===== config.mk =====
export PLATFORM = ihp-sg13g2
export DESIGN_NAME = tbcm_rr_arbiter
export DESIGN_NICKNAME = d
export VERILOG_FILES = /design/src/rtl/tbcm_rr_arbiter.sv
export SDC_FILE = /design/constraint.sdc
export NUM_CORES = 1
export LEC_CHECK = 0
export BUFFER_PORTS_ARGS = -buffer_cell sg13g2_buf_1
export CAP_MARGIN = 40
export CORE_AREA = 25 25 88 91
export DETAILED_ROUTE_END_ITERATION = 10
export DIE_AREA = 0 0 113 116
export PLACE_DENSITY = 0.33
export SLEW_MARGIN = 30
export SYNTH_ARGS = -nofsm -noshare
export SYNTH_HDL_FRONTEND = slang
export SYNTH_SLANG_ARGS = --single-unit

===== constraint.sdc =====
create_clock -name i_clk -period 1 [get_ports i_clk]
set_input_delay 0.1 -clock i_clk [delete_from_list [all_inputs] [get_ports i_clk]]
set_output_delay 0.1 -clock i_clk [all_outputs]
set_load 0.02 [all_outputs]

===== src/rtl/tbcm_rr_arbiter.sv =====
// Round-robin arbiter producing a registered one-hot select for tbcm_mux.
// Optional binary index output enabled by defining TBCM_RR_ARBITER_INDEX_EN.
module tbcm_rr_arbiter #(
  parameter int unsigned ENTRIES = 2,
  localparam int unsigned INDEX_WIDTH = $clog2(ENTRIES)
) (
  input  logic                   i_clk,
  input  logic                   i_rst_n,
  input  logic [ENTRIES-1:0]     i_request,
  input  logic                   i_free,
  output logic [ENTRIES-1:0]     o_grant,
  output logic                   o_valid
`ifdef TBCM_RR_ARBITER_INDEX_EN
  ,
  output logic [INDEX_WIDTH-1:0] o_index
`endif
);

  typedef enum logic {
    IDLE,
    GRANTED
  } state_t;

  state_t                 state_q, state_d;
  logic [ENTRIES-1:0]     grant_d;
  logic [INDEX_WIDTH-1:0] ptr_q, ptr_d;
  logic [INDEX_WIDTH-1:0] cur_idx;
  logic [INDEX_WIDTH-1:0] free_ptr;
  logic                   releasing;
  logic [INDEX_WIDTH-1:0] scan_start;
  logic [ENTRIES-1:0]     scan_req;
  logic                   win_found;
  logic [INDEX_WIDTH-1:0] win_idx;
  logic [ENTRIES-1:0]     win_onehot;

  always_comb begin
    cur_idx = '0;
    for (int unsigned i = 0; i < ENTRIES; i++) begin
      if (o_grant[i]) cur_idx = INDEX_WIDTH'(i);
    end
  end

  assign free_ptr = INDEX_WIDTH'((32'(cur_idx) + 32'd1) % ENTRIES);

  // On release the scan starts past the current winner and excludes it,
  // so the freed requester only wins again when nobody else is asking.
  always_comb begin
    releasing  = (state_q == GRANTED) && i_free;
    scan_start = releasing ? free_ptr : ptr_q;
    scan_req   = releasing ? (i_request & ~o_grant) : i_request;
  end

  always_comb begin
    int unsigned pos;
    pos        = 0;
    win_found  = 1'b0;
    win_idx    = '0;
    win_onehot = '0;
    for (int unsigned i = 0; i < ENTRIES; i++) begin
      pos = (32'(scan_start) + i) % ENTRIES;
      if (!win_found && scan_req[pos]) begin
        win_found = 1'b1;
        win_idx   = INDEX_WIDTH'(pos);
      end
    end
    if (win_found) win_onehot[win_idx] = 1'b1;
  end

  always_comb begin
    state_d = state_q;
    grant_d = o_grant;
    ptr_d   = ptr_q;
    case (state_q)
      IDLE: begin
        grant_d = '0;
        if (win_found) begin
          grant_d = win_onehot;
          state_d = GRANTED;
        end
      end
      GRANTED: begin
        if (i_free) begin
          ptr_d = free_ptr;
          if (win_found) begin
            grant_d = win_onehot;
          end else if ((i_request & o_grant) != '0) begin
            grant_d = o_grant;
          end else begin
            grant_d = '0;
            state_d = IDLE;
          end
        end
      end
      default: begin
        grant_d = '0;
        state_d = IDLE;
      end
    endcase
  end

  always_ff @(posedge i_clk or negedge i_rst_n) begin
    if (!i_rst_n) begin
      state_q <= IDLE;
      o_grant <= '0;
      o_valid <= 1'b0;
      ptr_q   <= '0;
    end else begin
      state_q <= state_d;
      o_grant <= grant_d;
      o_valid <= |grant_d;
      ptr_q   <= ptr_d;
    end
  end

`ifdef TBCM_RR_ARBITER_INDEX_EN
  logic [INDEX_WIDTH-1:0] index_d;

  always_comb begin
    index_d = '0;
    for (int unsigned i = 0; i < ENTRIES; i++) begin
      if (grant_d[i]) index_d = INDEX_WIDTH'(i);
    end
  end

  always_ff @(posedge i_clk or negedge i_rst_n) begin
    if (!i_rst_n) begin
      o_index <= '0;
    end else if (|grant_d) begin
      o_index <= index_d;
    end
  end
`endif

endmodule


==> qor.txt <==
hold_ws: 0.211 ns
crit path max fanout: 5
GR peak layer: Metal2
die area: 13100 sq um
wire per inst: 24.6 um
largest family of logic cells by synthesized area: simple AND/OR/NAND/NOR gates
Post-Route WL: 1.06 mm
Setup Buffers After CTS: 0
post-route ant nets: 0
Peak supply drop: 1160 uV
slew margin rel.: 0.937
synthesized area per cell: 15.7 sq um
Setup TNS: 0 ns
crit share post-route: 0.805
Final Setup Violations: 0
port buffer count: 7
core box area: 4010 sq um
largest net degree at the start of global routing: 6
simple-gate share of the synthesized area: 0.245
effective utilization at floorplan: 0.129
vias in the first global route: 265
outcome: complete, no violations
Fin. Hold Viols: 0
clock tree buffer depth: 2
gr ovfl total: 0
clk_skew: 0.00350 ns
CP arrival: 0.82 ns
H-tree depth: 1
Max Slew Vio Count: 0
max-cap viol count: 0
synthesized cell area: 519 sq um
Global Route Usage Sum: 0.0124
mux contribution to synthesized area: 0
Via Count: 249
max-fanout violation count: 0
Setup CP Type: flip-flop to flip-flop
CTS root buffer: buf_2
startpoint types: flip-flop
GRT Metal2 Usage: 0.0274
DRC Markers: 0
RSZ-0062 raised after global routing: no
Horiz. Die Dim: 113 um
xor/xnor share of the synthesized area: 0
Top Ports: 8
Crit Reg-Reg Startpoint: state_q$_DFF_PN0_
die span in y: 116 um
Worst-path clk slew: 0.04 ns
Metal4 Track Usage GR: 0
WP data required: 1.01 ns
Achievable Freq: 1240 MHz
Setup crit start: state_q$_DFF_PN0_
setup ws final: 0.195 ns
pre-CTS setup slack: 0.202 ns
Final HPWL DP: 883 um
1st-iter DRT viols: 1
fin nets: 49
CTS Buf Count: 3
total chip power: 0.575 mW
post-CTS sizing: 0
Synth warnings: 1
first-pass GRT wire length: 1.69 mm
Post-CTS Hold Buffers: 0
PwrDens: 966 nW/um^2
Syn Inst Count: 33
worst min-delay path class: input pin to flip-flop
Antenna diodes: 0
syn nets: 38
critical hold path startpoint: i_request[1]
first-pass detailed-route iteration total: 3
slew at the pin with the worst max-slew slack: 0.159 ns
Lkg Pwr: 213 nW
initial antenna violation count: 0
Compound-Gate Fraction of Synth Area: 0.227
worst-skew pair later-pin latency: 0.14 ns
CP Capture Type: flip-flop
Area Growth Syn to Fin: 14.7%
share of cells above drive strength 1: 0.163
clock sink count: 5
Well-Tap Cells: 0
register area share after synthesis: 0.472
number of distinct library cells after synthesis: 15
flops & latches, synth: 5
fin crit period: 0.805 ns
# rows: 17
via/cell ratio: 5.79
GRT Metal3 Usage: 0.0224
CTS tree: done
GPL Wtd Cong: 0.480
[final cells by class]
type | count | area [sq um]
fillers | 304 | 3410
clock buffers | 3 | 27.2
inverters | 4 | 21.8
repair buffers | 7 | 50.8
clock inverters | 1 | 5.44
multi-input cells | 23 | 245
flip-flops and latches | 5 | 245
[per-stage QoR]
stage	util	area [sq um]	instances
2_1_floorplan	-	519	33
3_3_place_gp	0.140	562	39
3_5_place_dp	0.140	562	39
4_1_cts	0.148	595	43
5_1_grt	0.148	595	43
6_report	0.148	595	43
[cells in the final DEF (no fill, tap or decap)]
cell,instances
inv_1,5
buf_1,7
a221oi_1,2
nor2b_2,2
a21oi_1,1
nand2_1,2
nor2_1,2
nor2b_1,1
nand2b_1,2
buf_2,3
nor4_2,1
a21o_1,2
nand3b_1,1
dfrbpq_1,5
o21ai_1,6
nand2_2,1
[sequential cells by signal, summed over array words and instances, names as in the netlist]
name,count
o_grant,2
ptr_q,1
o_valid,1
state_q,1
[critical path, cell delays in order, from the launching register on]
cell and delay (ns):
dfrbpq_1 0.24, nand2_2 0.10, o21ai_1 0.11, a221oi_1 0.10, nand3b_1 0.13
[final timing paths]
path	end	slack [ns]	cells after the start
max in group asynchronous	ptr_q$_DFFE_PN0P_	0.75	1
min in group asynchronous	o_grant[1]$_DFF_PN0_	0.23	1
min	o_grant[1]$_DFF_PN0_	0.21	3
min reg2reg	ptr_q$_DFFE_PN0P_	0.32	1
max	o_valid$_DFF_PN0_	0.19	4
max reg2reg	o_valid$_DFF_PN0_	0.19	4
[synthesized netlist by cell type]
| library cell | number | area, sq um |
|---|---|---|
| o21ai_1 | 6 | 54.4 |
| dfrbpq_1 | 5 | 245 |
| inv_1 | 4 | 21.8 |
| a21o_1 | 2 | 25.4 |
| a221oi_1 | 2 | 29.0 |
| nand2_1 | 2 | 14.5 |
| nand2b_1 | 2 | 18.1 |
| nor2_1 | 2 | 14.5 |
| nor2b_2 | 2 | 25.4 |
| a21oi_1 | 1 | 9.07 |
| buf_1 | 1 | 7.26 |
| nand2_2 | 1 | 10.9 |
| nand3b_1 | 1 | 12.7 |
| nor2b_1 | 1 | 9.07 |
| nor4_2 | 1 | 21.8 |
[power breakdown]
| group | internal [mW] | switching [mW] | total [mW] |
|---|---|---|---|
| clock network | 0.0617 | 0.0496 | 0.112 |
| logic | 0.0489 | 0.0738 | 0.123 |
| registers | 0.318 | 0.0221 | 0.340 |
[cell families (layout without fill, tap and decap cells)]
kind of cell,after synthesis,after routing
buffers and inverters,5,15
DFF,5,5
and+or+nand+nor,12,12
AOI/OAI and AO/OA,11,11
[routing by layer]
| metal | share of wire | wire, um | up-vias |
|---|---|---|---|
| Metal1 | - | - | 136 |
| Metal2 | 0.51 | 540 | 113 |
| Metal3 | 0.49 | 516 | 0 |
| Metal4 | 0 | 0 | 0 |
| Metal5 | 0 | 0 | - |
Power figures use the tool's default switching activity.
